File: src/rtl/uart_cmd_responder_pkg.sv
// Shared types and constants for the UART command responder.
package uart_cmd_responder_pkg;

  // One-hot state encoding; each bit doubles as a registered state decode.
  typedef enum logic [6:0] {
    StIdle     = 7'b000_0001,
    StGetData  = 7'b000_0010,
    StWrite    = 7'b000_0100,
    StReadReq  = 7'b000_1000,
    StReadCap  = 7'b001_0000,
    StSend     = 7'b010_0000,
    StWaitDone = 7'b100_0000
  } state_e;

  // Header byte layout: [7] = write(1)/read(0), [6:0] = register address.
  localparam int unsigned WR_BIT   = 7;
  localparam int unsigned ADDR_MSB = 6;
  localparam int unsigned ADDR_LSB = 0;

  // Inter-byte timeout in clk cycles: whole 10-bit characters at the line rate.
  function automatic int unsigned calc_timeout_cycles(input int unsigned clk_hz,
                                                      input int unsigned bps,
                                                      input int unsigned nbytes);
    return (clk_hz / bps) * 10 * nbytes;
  endfunction

  localparam int unsigned TIMEOUT_CYCLES = calc_timeout_cycles(50_000_000, 115_200, 2);

endpackage

File: src/rtl/uart_cmd_timeout.sv
// Loadable down-counter with clear, enable and terminal-count pulse.
module uart_cmd_timeout #(
  parameter int unsigned Width = 32
) (
  input  logic             clk_i,
  input  logic             rst_ni,
  input  logic             clear_i,
  input  logic             load_i,
  input  logic [Width-1:0] load_val_i,
  input  logic             en_i,
  output logic             tc_o
);

  logic [Width-1:0] count_q;

  // Count state: clear beats load, load beats decrement; holds at zero.
  always_ff @(posedge clk_i or negedge rst_ni) begin
    if (!rst_ni) begin
      count_q <= '0;
    end else if (clear_i) begin
      count_q <= '0;
    end else if (load_i) begin
      count_q <= load_val_i;
    end else if (en_i && (count_q != '0)) begin
      count_q <= count_q - 1'b1;
    end
  end

  // Terminal count fires on the enabled cycle that finds the counter at zero.
  always_comb begin
    tc_o = en_i && (count_q == '0);
  end

endmodule

File: src/rtl/uart_cmd_responder.sv
// Far-end UART command responder: header/data bytes in, register bus
// accesses out, read data returned through the UART transmitter.
module uart_cmd_responder
  import uart_cmd_responder_pkg::*;
#(
  parameter int unsigned DATA_WIDTH    = 8,
  parameter int unsigned ADDR_WIDTH    = 7,
  parameter int unsigned BPS           = 115_200,
  parameter int unsigned SYS_CLK_FREQ  = 50_000_000,
  parameter int unsigned TIMEOUT_BYTES = 2
) (
  input  logic                  clk,
  input  logic                  rst_n,
  input  logic [DATA_WIDTH-1:0] rx_data,
  input  logic                  rx_done,
  output logic [DATA_WIDTH-1:0] tx_data,
  output logic                  tx_en,
  input  logic                  tx_done,
  output logic [ADDR_WIDTH-1:0] reg_addr,
  output logic [DATA_WIDTH-1:0] reg_wdata,
  output logic                  reg_wr,
  output logic                  reg_rd,
  input  logic [DATA_WIDTH-1:0] reg_rdata,
  output logic                  busy,
  output logic                  timeout_err,
  output logic                  rx_overrun
);

  localparam int unsigned TimeoutCycles =
      calc_timeout_cycles(SYS_CLK_FREQ, BPS, TIMEOUT_BYTES);
  localparam logic [31:0] TimeoutLoad = 32'(TimeoutCycles - 1);

  state_e                state_q;
  logic [DATA_WIDTH-1:0] hdr_q;
  logic [DATA_WIDTH-1:0] data_q;
  logic [DATA_WIDTH-1:0] tx_q;

  logic st_idle;
  logic st_get;
  logic to_load;
  logic to_clear;
  logic to_tc;

  assign st_idle = (state_q == StIdle);
  assign st_get  = (state_q == StGetData);

  // Arm the timer as a write header is accepted; drop it once GET_DATA resolves.
  assign to_load  = st_idle && rx_done && rx_data[WR_BIT];
  assign to_clear = st_get && (rx_done || to_tc);

  uart_cmd_timeout #(
    .Width(32)
  ) u_timeout (
    .clk_i     (clk),
    .rst_ni    (rst_n),
    .clear_i   (to_clear),
    .load_i    (to_load),
    .load_val_i(TimeoutLoad),
    .en_i      (st_get),
    .tc_o      (to_tc)
  );

  // Packet FSM together with header, data and transmit-byte registers.
  always_ff @(posedge clk or negedge rst_n) begin
    if (!rst_n) begin
      state_q <= StIdle;
      hdr_q   <= '0;
      data_q  <= '0;
      tx_q    <= '0;
    end else begin
      unique case (state_q)
        StIdle: begin
          if (rx_done) begin
            hdr_q   <= rx_data;
            state_q <= rx_data[WR_BIT] ? StGetData : StReadReq;
          end
        end
        StGetData: begin
          // A byte arriving on the terminal-count cycle still completes the write.
          if (rx_done) begin
            data_q  <= rx_data;
            state_q <= StWrite;
          end else if (to_tc) begin
            state_q <= StIdle;
          end
        end
        StWrite:   state_q <= StIdle;
        StReadReq: state_q <= StReadCap;
        StReadCap: begin
          tx_q    <= reg_rdata;
          state_q <= StSend;
        end
        StSend:    state_q <= StWaitDone;
        StWaitDone: begin
          if (tx_done) begin
            state_q <= StIdle;
          end
        end
        default:   state_q <= StIdle;
      endcase
    end
  end

  // Outputs decode straight from state bits and held registers.
  always_comb begin
    reg_addr    = hdr_q[ADDR_MSB:ADDR_LSB];
    reg_wdata   = data_q;
    tx_data     = tx_q;
    reg_wr      = (state_q == StWrite);
    reg_rd      = (state_q == StReadReq);
    tx_en       = (state_q == StSend);
    busy        = !st_idle;
    timeout_err = st_get && to_tc && !rx_done;
    rx_overrun  = rx_done && !st_idle && !st_get;
  end

endmodule

File: config.mk
export PLATFORM = asap7
export DESIGN_NAME = uart_cmd_responder
export DESIGN_NICKNAME = d
export VERILOG_FILES = /design/src/rtl/uart_cmd_responder_pkg.sv /design/src/rtl/uart_cmd_timeout.sv /design/src/rtl/uart_cmd_responder.sv
export SDC_FILE = /design/constraint.sdc
export NUM_CORES = 1
export LEC_CHECK = 0
export ABC_CLOCK_PERIOD_IN_PS = 650
export BUFFER_PORTS_ARGS = -buffer_cell BUFx4_ASAP7_75t_R
export CELL_PAD_IN_SITES_DETAIL_PLACEMENT = 2
export CELL_PAD_IN_SITES_GLOBAL_PLACEMENT = 2
export CORE_MARGIN = 2
export CORE_UTILIZATION = 40
export CORNER = WC
export DETAILED_ROUTE_END_ITERATION = 10
export PLACE_DENSITY = 0.91
export SLEW_MARGIN = 20
export SYNTH_ARGS = -nofsm -noshare
export SYNTH_HDL_FRONTEND = slang
export SYNTH_SLANG_ARGS = --single-unit
File: constraint.sdc
# times in ps, capacitances in fF
create_clock -name clk -period 650 [get_ports clk]
set_input_delay 0 -clock clk [delete_from_list [all_inputs] [get_ports clk]]
set_output_delay 0 -clock clk [all_outputs]
set_load 2 [all_outputs]
---- Word-level counts from Yosys, hierarchy flattened ----
Index checks and enable logic that the tools add are counted.
operators by class
  eq/ne operators ......................... 10
  $add $sub $neg .......................... 1
  mux-type cells .......................... 9
  reductions and logical operators ........ 19
operator list
  cell                                                 count
  2-to-1 mux 32 bit                                    3
  one-hot mux 7 bit (6 select lines)                   1
  zero test 32 bit                                     1
  nonzero test 32 bit                                  1
  subtractor 32 x 1 -> 32 bit (second input constant)  1
  2-to-1 mux 7 bit                                     4
  logical AND 1 bit                                    9
  == test 7 x 1 -> 1 bit (second input constant)       1
  == test 7 x 2 -> 1 bit (second input constant)       1
  == test 7 x 3 -> 1 bit (second input constant)       1
  == test 7 x 4 -> 1 bit (second input constant)       1
  == test 7 x 5 -> 1 bit (second input constant)       1
  == test 7 x 6 -> 1 bit (second input constant)       1
  == test 7 bit (second input constant)                1
  2-to-1 mux 4 bit                                     1
  != test 2 bit (second input constant)                2
  AND reduction 2 bit                                  2
  zero test 1 bit                                      3
  != test 3 x 2 -> 1 bit (second input constant)       1
  AND reduction 3 bit                                  1
  nonzero test 3 bit                                   1
  logical OR 1 bit                                     1
word-level totals
  register bits after elaboration ......... 62
  word-level logic and storage cells ...... 44
  input bits .............................. 20

---- Logic depth before layout (Yosys ltp) ----
Gate-level depths: netlist (run 1).
  word-level depth ........................ 5
  depth in mapped cells ................... 9
  gate-level depth less buffers ........... 6

---- Hierarchy ----
From an unflattened synthesis (run 1), not the netlist that was laid out.
second synthesis, totals
  cell total of the unflattened synthesis .. 444
  area, all modules ....................... 59.209 um^2
by module, submodules not included
  module              cells each  seq. area each (um^2)  times used  area each (um^2)
  uart_cmd_timeout    291         12.131                 1           37.077
  uart_cmd_responder  153         11.372                 1           22.132

---- Least setup slack after synthesis (run 1) ----
Ideal clock, no wire load.
  path kind ............................... register -> register
  start point ............................. reg state_q[5]
  end point ............................... reg u_timeout.count_q[30]
  slack ................................... 178.6 ps
  buffers on the path ..................... 1
  setup time .............................. 34.0 ps
  arrival ................................. 437.3 ps
  period minus slack after synthesis ...... 471.4 ps
  cell stages (with the launch flop) ...... 8
  data required time ...................... 616.0 ps
  path through ............................ DFFASRHQNx1 > AND4x1 > AND4x1 > BUFx6f > AND5x2 > AND2x4 > AND4x1 > OA21x2
between the ends
  longest elaborated chain between the ends .. 5
ends and longest elaborated chain
  what                                                              RTL line                                            source
  from (decl)                                                       uart_cmd_responder.sv:33                            state_e state_q;
  from (signal assigned)                                            uart_cmd_responder.sv:66                            state_q <= StIdle;
  from (signal assigned)                                            uart_cmd_responder.sv:75                            state_q <= rx_data[WR_BIT] ? StGetData : StReadReq;
  from (signal assigned)                                            uart_cmd_responder.sv:82                            state_q <= StWrite;
  == test 7 x 1 -> 1 bit or == test 7 x 2 -> 1 bit (tied branches)  uart_cmd_responder.sv:44, uart_cmd_responder.sv:45
  logical AND 1 bit, on equally long branches                       uart_cmd_responder.sv:48, uart_cmd_timeout.sv:31
  logical AND 1 bit or logical OR 1 bit (tied branches)             uart_cmd_responder.sv:48, uart_cmd_responder.sv:49
  2-to-1 mux 32 bit or logical AND 1 bit (tied branches)            uart_cmd_timeout.sv:22, uart_cmd_responder.sv:49
  2-to-1 mux 32 bit or nonzero test 3 bit (tied branches)           --
  to (signal assigned)                                              uart_cmd_timeout.sv:23                              count_q <= load_val_i;
  to (signal assigned)                                              uart_cmd_timeout.sv:25                              count_q <= count_q - 1'b1;
  to (decl)                                                         uart_cmd_timeout.sv:14                              logic [Width-1:0] count_q;
Several ways; a longest one is shown, not always the timed one.
A chain may end at the register's enable or synchronous reset.

---- Worst setup path in the final report (run 1) ----
  start point ............................. reg state_q[5]
  end point ............................... reg u_timeout.count_q[29]
The elaborated chain is that of the path after synthesis.

==> results_dict.tcl, run 1 <==
set metrics [dict create \
    synth_seq_area_share 0.496 \
    io_buffers 48 \
    drt_iter0_markers 74 \
    layout-drive-gt1-share 0.411 \
    finalInstanceArea_um2 62.0 \
    clock-sinks 62 \
    core_region_area_um2 114 \
    hold_viol_final 0 \
    yosysTopAreaCellShare 0.496 \
    fin_crit_sh 0.863 \
    grt_pass1_vias 3572 \
    slowest_delay_ps 121 \
    leakage_nw 691 \
    vias 3698 \
    status "finished, final reports clean" \
    postCtsSetupBuffers 0 \
    clock_skew_ps 7.64 \
    drc 0 \
    clock.fmax_mhz 1780 \
    final_nets 497 \
    cp_max_fo 15 \
    path_clk_slew_ps 36 \
    grtUsageTotal 0.0725 \
    cts_tree "done" \
    ys_warn_count 1 \
    die_area_um2 221 \
    gr-total-overflow 0 \
    synth.distinct_cells 26 \
    gp_congestion 0.539 \
    cp_slowest_cell "DFFASRHQNx1" \
    grt_max_degree 62 \
    insertion_delay_ps 92 \
    detail_route.first_pass.iterations 4 \
    hold_ws_ps 3.94 \
    crit_required_ps 712 \
    die_w_um 14.9 \
    worst_setup_path_end_kind "register" \
    routed_wl_um 1420 \
    die_h_um 14.9 \
    grt_pass1_wl_um 2050 \
    syn-cell-area_um2 47.4 \
    wl_per_cell_um 2.54 \
    hold_buffers 40 \
    crit_chain "AND4x1, AND4x1, AND5x1, AND3x1, XNOR2x2, AND2x2" \
    cts-root-buf "BUFx4" \
    finalMaxSlewViolations 0 \
    htreeDepth 3 \
    dp.cells 493 \
    rows 39 \
    io_pins 49 \
    layout_setup_ws_ps 89.0 \
    synth_area_leader_cell "DFFASRHQNx1" \
    cap_violations 0 \
    worst_pin_slew_ps 174 \
    period_minus_slack_ps 561 \
    peakVddDrop_uv 2970 \
    place_ws_ps 113 \
    cp_common_cell "AND4x1" \
    ant_nets 0 \
    cp.arrival_ps 623 \
    stdcell_count 560 \
    diodes 0 \
    syn_inst 314 \
    hold_class "in -> reg" \
    syn-mean-instance-area_um2 0.151 \
    viasPerCell 6.60 \
    placed_cell_area_um2 56.4 \
    final_cell_mix "62 x DFFASRHQNx1, 62 x TIEHIx1, 58 x BUFx2" \
    cp-start-kind "register" \
    cts_buffer_depth 2 \
    ys_ff_latch 62 \
    rsz0062_at_grt "no" \
    setup_tns_ps 0 \
    finalSetupViolations 0 \
    cts_buffers 9 \
    start_util 0.416 \
    relSlewSlack 0.456 \
    p_per_area_nw_per_um2 5950 \
    synth_area_leaders "DFFASRHQNx1 50%, XNOR2x2 6.8%, AND4x1 5.4%, OA21x2 5.4%, AO21x1 4.8%" \
    dp_hpwl_um 783 \
    area_growth_pct 31.0 \
    crit_type "reg -> reg" \
]
-- metrics by stage --
stage | utilization | total power, mW
floorplan | - | 0.237
global placement | 0.496 | 0.283
detailed placement | 0.496 | 0.288
CTS | 0.538 | 0.359
global route | 0.545 | 0.382
finish | 0.545 | 0.369
-- synthesized netlist by cell type --
| cell type | count |
|---|---|
| BUFx6f | 2 |
| XOR2x2 | 1 |
| AND5x2 | 1 |
| INVx1 | 36 |
| NAND3x1 | 3 |
| NOR2x1 | 25 |
| OR5x1 | 1 |
| AOI21x1 | 6 |
| AND2x4 | 2 |
| AO32x1 | 1 |
| DFFASRHQNx1 | 62 |
| NAND2x1 | 4 |
| AND5x1 | 8 |
| BUFx2 | 9 |
| AND4x1 | 25 |
| AOI211x1 | 1 |
| AO21x1 | 26 |
| OA21x2 | 25 |
| OA211x2 | 1 |
| AND3x1 | 24 |
| TIEHIx1 | 1 |
| OR2x2 | 1 |
| BUFx3 | 3 |
| AND2x2 | 25 |
| XNOR2x2 | 20 |
| OA22x2 | 1 |
-- critical path: cells and delay by family, from the launching register on --
family / cells / cell delay [ps]
AND/OR/NAND/NOR: 5 / 370
flip-flops: 1 / 121
XOR/XNOR: 1 / 36
-- routing by layer --
metal	GRT usage	wire, um	vias to the layer above
M4	0.0314	113	35
M6	0	0	0
M3	0.167	798	194
M7	0	0	-
M5	0.0198	43	0
M1	-	-	1331
M2	0.131	469	2138
-- registers in the layout, indices dropped and copies added, names as in the netlist --
name,count
reg_wdata,8
state_q,7
tx_data,8
u_timeout.count_q,32
hdr_q,7
-- final timing paths --
path                                        from                    end  slack (ps)  cells after the start
max                                   state_q[5]  u_timeout.count_q[29]          89                      6
min                                   rx_data[1]           reg_wdata[1]           4                      4
max reg2reg                           state_q[5]  u_timeout.count_q[29]          89                      6
min reg2reg                u_timeout.count_q[31]  u_timeout.count_q[31]          93                      1
max in group asynchronous                  rst_n  u_timeout.count_q[30]         551                      6
min in group asynchronous                  rst_n             state_q[0]           9                      6
-- cell families after synthesis --
logic type             share of synthesized area
AND/OR/NAND/NOR                            0.244
flip-flops                                 0.496
AO/OA/AOI/OAI                              0.128
buffers and inverters                     0.0588
XOR/XNOR                                  0.0711
other                                   0.000924
-- power breakdown --
| group | internal [mW] | switching [mW] |
|---|---|---|
| Combinational | 0.0878 | 0.0772 |
| Clock | 0.0359 | 0.0347 |
| Sequential | 0.110 | 0.0227 |
-- area by class of cell --
cell class,count,area [um^2]
timing repair buffer,105,9.16
clock buffer,14,1.62
sequential,62,23.5
clock inverter,2,0.160
multi-input combinational,201,21.0
inverter,36,1.57
fill,797,51.7
tap,78,2.27
tie,62,2.71
Power figures use the tool's default switching activity.
==> run 2, diff against run 1 <==
--- a/config.mk
+++ b/config.mk
@@ -5,15 +5,15 @@
 export SDC_FILE = /design/constraint.sdc
 export NUM_CORES = 1
 export LEC_CHECK = 0
-export ABC_CLOCK_PERIOD_IN_PS = 650
+export ABC_CLOCK_PERIOD_IN_PS = 485
 export BUFFER_PORTS_ARGS = -buffer_cell BUFx4_ASAP7_75t_R
 export CELL_PAD_IN_SITES_DETAIL_PLACEMENT = 2
 export CELL_PAD_IN_SITES_GLOBAL_PLACEMENT = 2
 export CORE_MARGIN = 2
-export CORE_UTILIZATION = 40
+export CORE_UTILIZATION = 36
 export CORNER = WC
 export DETAILED_ROUTE_END_ITERATION = 10
-export PLACE_DENSITY = 0.91
+export PLACE_DENSITY = 0.87
 export SLEW_MARGIN = 20
 export SYNTH_ARGS = -nofsm -noshare
 export SYNTH_HDL_FRONTEND = slang
==> constraint.sdc (replaced) <==
# times in ps, capacitances in fF
create_clock -name clk -period 485 [get_ports clk]
set_input_delay 0 -clock clk [delete_from_list [all_inputs] [get_ports clk]]
set_output_delay 0 -clock clk [all_outputs]
set_load 2 [all_outputs]
==> run 2 against run 1 <==
  * Maximum frequency up 18%
  * Highest routed layer unchanged
  * Via count increased by 2.4%
  * First-iteration DRC count is 36% higher
  * Wire length is 2.9% lower
  * Clock power is 29% higher
  * Sequential power rose by 31%
  * Worst setup slack got worse by 77 ps
  * Clock skew rose by 0.22 ps
==> results_dict.tcl, run 2 (synthesis gave the netlist of run 1 again) <==
set metrics [dict create \
    cp-start-kind "register" \
    final_cell_mix "72 x BUFx2, 62 x DFFASRHQNx1, 62 x TIEHIx1" \
    status "finished, final reports clean" \
    worst_setup_path_end_kind "register" \
    peakVddDrop_uv 2440 \
    core_region_area_um2 126 \
    start_util 0.375 \
    hold_ws_ps 4.36 \
    slowest_delay_ps 98 \
    layout_setup_ws_ps 11.5 \
    drc 0 \
    detail_route.first_pass.iterations 3 \
    layout_commonest_cell "BUFx2" \
    grt_pass1_wl_um 2110 \
    vias 3786 \
    p_per_area_nw_per_um2 7810 \
    grtUsageTotal 0.0691 \
    io_buffers 48 \
    min_from "reg_rdata[4]" \
    cp_common_cell "AND4x1" \
    clock_skew_ps 7.86 \
    gp_congestion 0.528 \
    finalMaxSlewViolations 0 \
    cp.arrival_ps 535 \
    die_w_um 15.5 \
    r2r_slack_ps 12 \
    power_frac_seq 0.347 \
    cp_slowest_cell "DFFASRHQNx1" \
    crit_path_end "u_timeout.count_q[30]" \
    worst_pin_slew_ps 134 \
    grt_max_degree 51 \
    layout-drive-gt1-share 0.442 \
    place_ws_ps 7.01 \
    cts_buffers 9 \
    cts_buffer_depth 2 \
    largest_register "u_timeout.count_q" \
    r2r-start "u_timeout.count_q[3]" \
    power_uw 502 \
    pwr-share-comb 0.471 \
    wl_per_cell_um 2.36 \
    ant_nets 0 \
    cp_max_fo 4 \
    rr_endpoint "u_timeout.count_q[30]" \
    p_int_uw 322 \
    cts-root-buf "BUFx4" \
    r2r_cells 7 \
    area_growth_pct 35.8 \
    switching_share 0.357 \
    finalSetupViolations 0 \
    worstHoldPathCells 4 \
    crit_type "reg -> reg" \
    dr_wl_m3_um 763 \
    dp_hpwl_um 821 \
    crit_required_ps 546 \
    crit_chain "BUFx3, AND4x1, AND4x1, AND5x2, AND2x4, AND4x1, OA21x2" \
    path_clk_slew_ps 33 \
    grt_pass1_vias 3811 \
    cap_violations 0 \
    wl_m4_um 119 \
    hold_class "in -> reg" \
    htreeDepth 3 \
    p_sw_uw 179 \
    fin_crit_sh 0.976 \
    io_pins 49 \
    wl_m2_um 444 \
    insertion_delay_ps 92 \
    rows 41 \
    largest_register_ff_count 32 \
    cp-startpoint "u_timeout.count_q[3]" \
    diodes 0 \
    clock-sinks 62 \
    clock.fmax_mhz 2110 \
    hold_viol_final 0 \
    drt_iter0_markers 101 \
    leakage_nw 747 \
    routed_wl_um 1380 \
    die_h_um 15.5 \
    gr-total-overflow 0 \
    relSlewSlack 0.582 \
    cts_tree "done" \
    period_minus_slack_ps 473 \
    final_nets 520 \
    viasPerCell 6.46 \
    p_clk_frac 0.181 \
    die_area_um2 239 \
]
run 2: metrics by stage:
stage	util	area (um^2)	setup TNS, ps	cells
floorplan	-	50.0	0	375
global placement	0.460	58.0	0	516
detailed placement	0.460	58.0	0	516
CTS	0.500	63.1	0	575
global route	0.510	64.3	-3.98	586
finish	0.510	64.3	0	586
run 2: worst min-delay path by stage:
stage and endpoint:
3_3_place_gp state_q[3], 4_1_cts tx_data[5], 3_5_place_dp state_q[3], 6_report tx_data[4]
2_1_floorplan state_q[0], 5_1_grt tx_data[4]
run 2: area by class of cell:
type                       instances  area, um^2
multi-input combinational        201        21.4
inverter                          36        1.57
tap                               82        2.39
sequential                        62        23.5
fill                             817        61.8
clock inverter                     2       0.175
timing repair buffer             128        11.0
clock buffer                      13        1.55
tie                               62        2.71
run 2: repair_timing:
item                       in CTS  in global routing
pin swaps                       0                  3
setup buffers                   4                  8
gates cloned                    0                  0
hold endpoints to repair       78                  3
hold buffers                   40                  3
setup endpoints to repair       1                 29
run 2: per-layer routing:
metal,share of wire,track usage,up-vias
M2,0.32,0.125,2173
M7,0,0,-
M3,0.55,0.157,191
M1,-,-,1375
M5,0.040,0.0238,0
M6,0,0,0
M4,0.086,0.0296,47
run 2: worst max-delay path, delay by kind of cell (launching register included):
family / cells / cell delay (ps)
buffers and inverters: 1 / 40
DFF: 1 / 98
AOI/OAI and AO/OA: 1 / 36
and+or+nand+nor: 5 / 271
run 2: power groups by stage:
stage               clock [mW]  combinational, mW  sequential [mW]
finish                  0.0911              0.237            0.174
global route            0.0958              0.249            0.176
global placement             0              0.211            0.174
CTS                     0.0904              0.227            0.172
floorplan                    0              0.145            0.173
detailed placement           0              0.215            0.175
==> run 3, diff against run 2 <==
--- a/config.mk
+++ b/config.mk
@@ -6,13 +6,14 @@
 export NUM_CORES = 1
 export LEC_CHECK = 0
 export ABC_CLOCK_PERIOD_IN_PS = 485
-export BUFFER_PORTS_ARGS = -buffer_cell BUFx4_ASAP7_75t_R
 export CELL_PAD_IN_SITES_DETAIL_PLACEMENT = 2
 export CELL_PAD_IN_SITES_GLOBAL_PLACEMENT = 2
 export CORE_MARGIN = 2
-export CORE_UTILIZATION = 36
+export CORE_UTILIZATION = 39
 export CORNER = WC
 export DETAILED_ROUTE_END_ITERATION = 10
+export DONT_BUFFER_PORTS = 1
+export MAX_ROUTING_LAYER = M5
 export PLACE_DENSITY = 0.87
 export SLEW_MARGIN = 20
 export SYNTH_ARGS = -nofsm -noshare
==> run 3 against run 2 <==
  * Hold slack gained 4.9 ps
  * Sequential cell count is the same
  * Worst setup slack lost 4.2 ps
  * Critical path depth is the same
  * Maximum frequency shrank 0.87%
  * Utilization grew 2.3 points
  * Register-to-register slack lost 4 ps
  * Non-clock buffer count grew 2
  * Final cell count grew 0.17%
  * Critical path type unchanged
  * Power grew 0.53%
  * Sequential share of layout area grew 0.68 points
==> results_dict.tcl, run 3 (synthesis gave the netlist of run 1 again) <==
set metrics [dict create \
    detail_route.first_pass.iterations 4 \
    cp_max_fo 6 \
    finalMaxSlewViolations 0 \
    cts_buffer_depth 2 \
    rr_endpoint "u_timeout.count_q[26]" \
    grtUsageTotal 0.118 \
    gr-total-overflow 0 \
    htreeDepth 3 \
    cap_violations 0 \
    gp_congestion 0.585 \
    wl_per_cell_um 2.96 \
    final.fill_count 836 \
    cts_tree "done" \
    die_area_um2 226 \
    clock-sinks 62 \
    cp-startpoint "state_q[6]" \
    stdcell_count 587 \
    power_frac_seq 0.347 \
    p_sw_uw 196 \
    peakVddDrop_uv 3590 \
    drt_iter0_markers 110 \
    finalSetupViolations 0 \
    layout-drive-gt1-share 0.450 \
    min_from "tx_done" \
    dp_hpwl_um 818 \
    die_h_um 15.0 \
    relSlewSlack 0.591 \
    crit_type "reg -> reg" \
    start_util 0.400 \
    clock.fmax_mhz 2090 \
    crit_required_ps 550 \
    insertion_delay_ps 95 \
    area_growth_pct 33.3 \
    cp-start-kind "register" \
    r2r_cells 7 \
    finalInstanceArea_um2 63.1 \
    worst_pin_slew_ps 131 \
    grt_pass1_wl_um 2460 \
    path_clk_slew_ps 38 \
    fin_crit_sh 0.985 \
    viasPerCell 6.74 \
    period_minus_slack_ps 478 \
    layout_commonest_cell "BUFx2" \
    core_region_area_um2 118 \
    vias 3959 \
    diodes 0 \
    hold_class "in -> reg" \
    routed_wl_um 1740 \
    cts-root-buf "BUFx4" \
    final_cell_mix "126 x BUFx2, 62 x DFFASRHQNx1, 62 x TIEHIx1" \
    p_per_area_nw_per_um2 7990 \
    pwr-share-comb 0.460 \
    holdPathEnd "state_q[0]" \
    r2r_slack_ps 7 \
    largest_register "u_timeout.count_q" \
    switching_share 0.389 \
    clock_skew_ps 8.68 \
    io_buffers 0 \
    r2r-start "state_q[6]" \
    worst_setup_path_end_kind "register" \
    die_w_um 15.0 \
    worstHoldPathCells 6 \
    utilization 0.533 \
    hold_viol_final 0 \
    grt_max_degree 63 \
    p_int_uw 308 \
    placed_cell_area_um2 54.3 \
    leakage_nw 708 \
    status "finished, final reports clean" \
    io_pins 49 \
    final_nets 522 \
    p_clk_frac 0.193 \
    rows 40 \
    drc 0 \
    dp.cells 482 \
    cts_buffers 9 \
    ant_nets 0 \
    cp.arrival_ps 542 \
    largest_register_ff_count 32 \
    grt_pass1_vias 3915 \
]
## run 3: how the worst max path moves through the flow
stage / endpoint / slack, ps / cells after the start
final: u_timeout.count_q[26] / 7 / 7
after global routing: u_timeout.count_q[18] / -1 / 6
after CTS: u_timeout.count_q[29] / 19 / 7
after detailed placement: u_timeout.count_q[29] / 23 / 7
after global placement: u_timeout.count_q[30] / 31 / 7
after floorplan: u_timeout.count_q[30] / 14 / 7
## run 3: through the flow
stage          setup slack, ps  total power [mW]  hold WS [ps]  TNS, ps
2_1_floorplan             13.6             0.318         -42.8        0
3_3_place_gp              30.8             0.343         -30.0        0
3_5_place_dp              23.2             0.347         -29.9        0
4_1_cts                   19.1             0.475          2.37        0
5_1_grt                  -1.03             0.520          8.21    -1.17
6_report                  7.37             0.505          9.30        0
## run 3: final cells by class
class                   count  area, um^2  share of cell area
clock inverters             2       0.160             0.00254
clock buffers              14        1.62              0.0256
well taps                  80        2.33              0.0370
inverters                  36        1.57              0.0249
multi-input cells         201        21.4               0.339
repair buffers            130        9.86               0.156
tie cells                  62        2.71              0.0430
flip-flops and latches     62        23.5               0.372
## run 3: critical path, cell delays in order, from the launching register on
cell and delay [ps]:
DFFASRHQNx1 98, AND4x2 63, AND4x2 65, BUFx6f 36, AND5x2 61, AND3x1 54
AND2x2 38, OA21x2 30
## run 3: power groups by stage
stage | Combinational, mW | Clock, mW | Sequential (mW)
final | 0.232 | 0.0975 | 0.175
after global routing | 0.242 | 0.101 | 0.176
after CTS | 0.213 | 0.0921 | 0.170
after detailed placement | 0.176 | 0 | 0.172
after global placement | 0.172 | 0 | 0.171
after floorplan | 0.145 | 0 | 0.173
## run 3: timing repair
item | CTS | global route
setup buffers | 0 | 4
hold buffers | 82 | 1
endpoints found under the hold margin | 98 | 1
endpoints found under the setup margin | 0 | 7
## run 3: per-layer routing
layer / global-route usage / wire, um / vias up
M1: - / - / 1380
M2: 0.146 / 501 / 2269
M3: 0.227 / 1020 / 242
M4: 0.0312 / 125 / 68
M5: 0.0296 / 93 / 0
M6: - / 0 / 0
M7: - / 0 / -
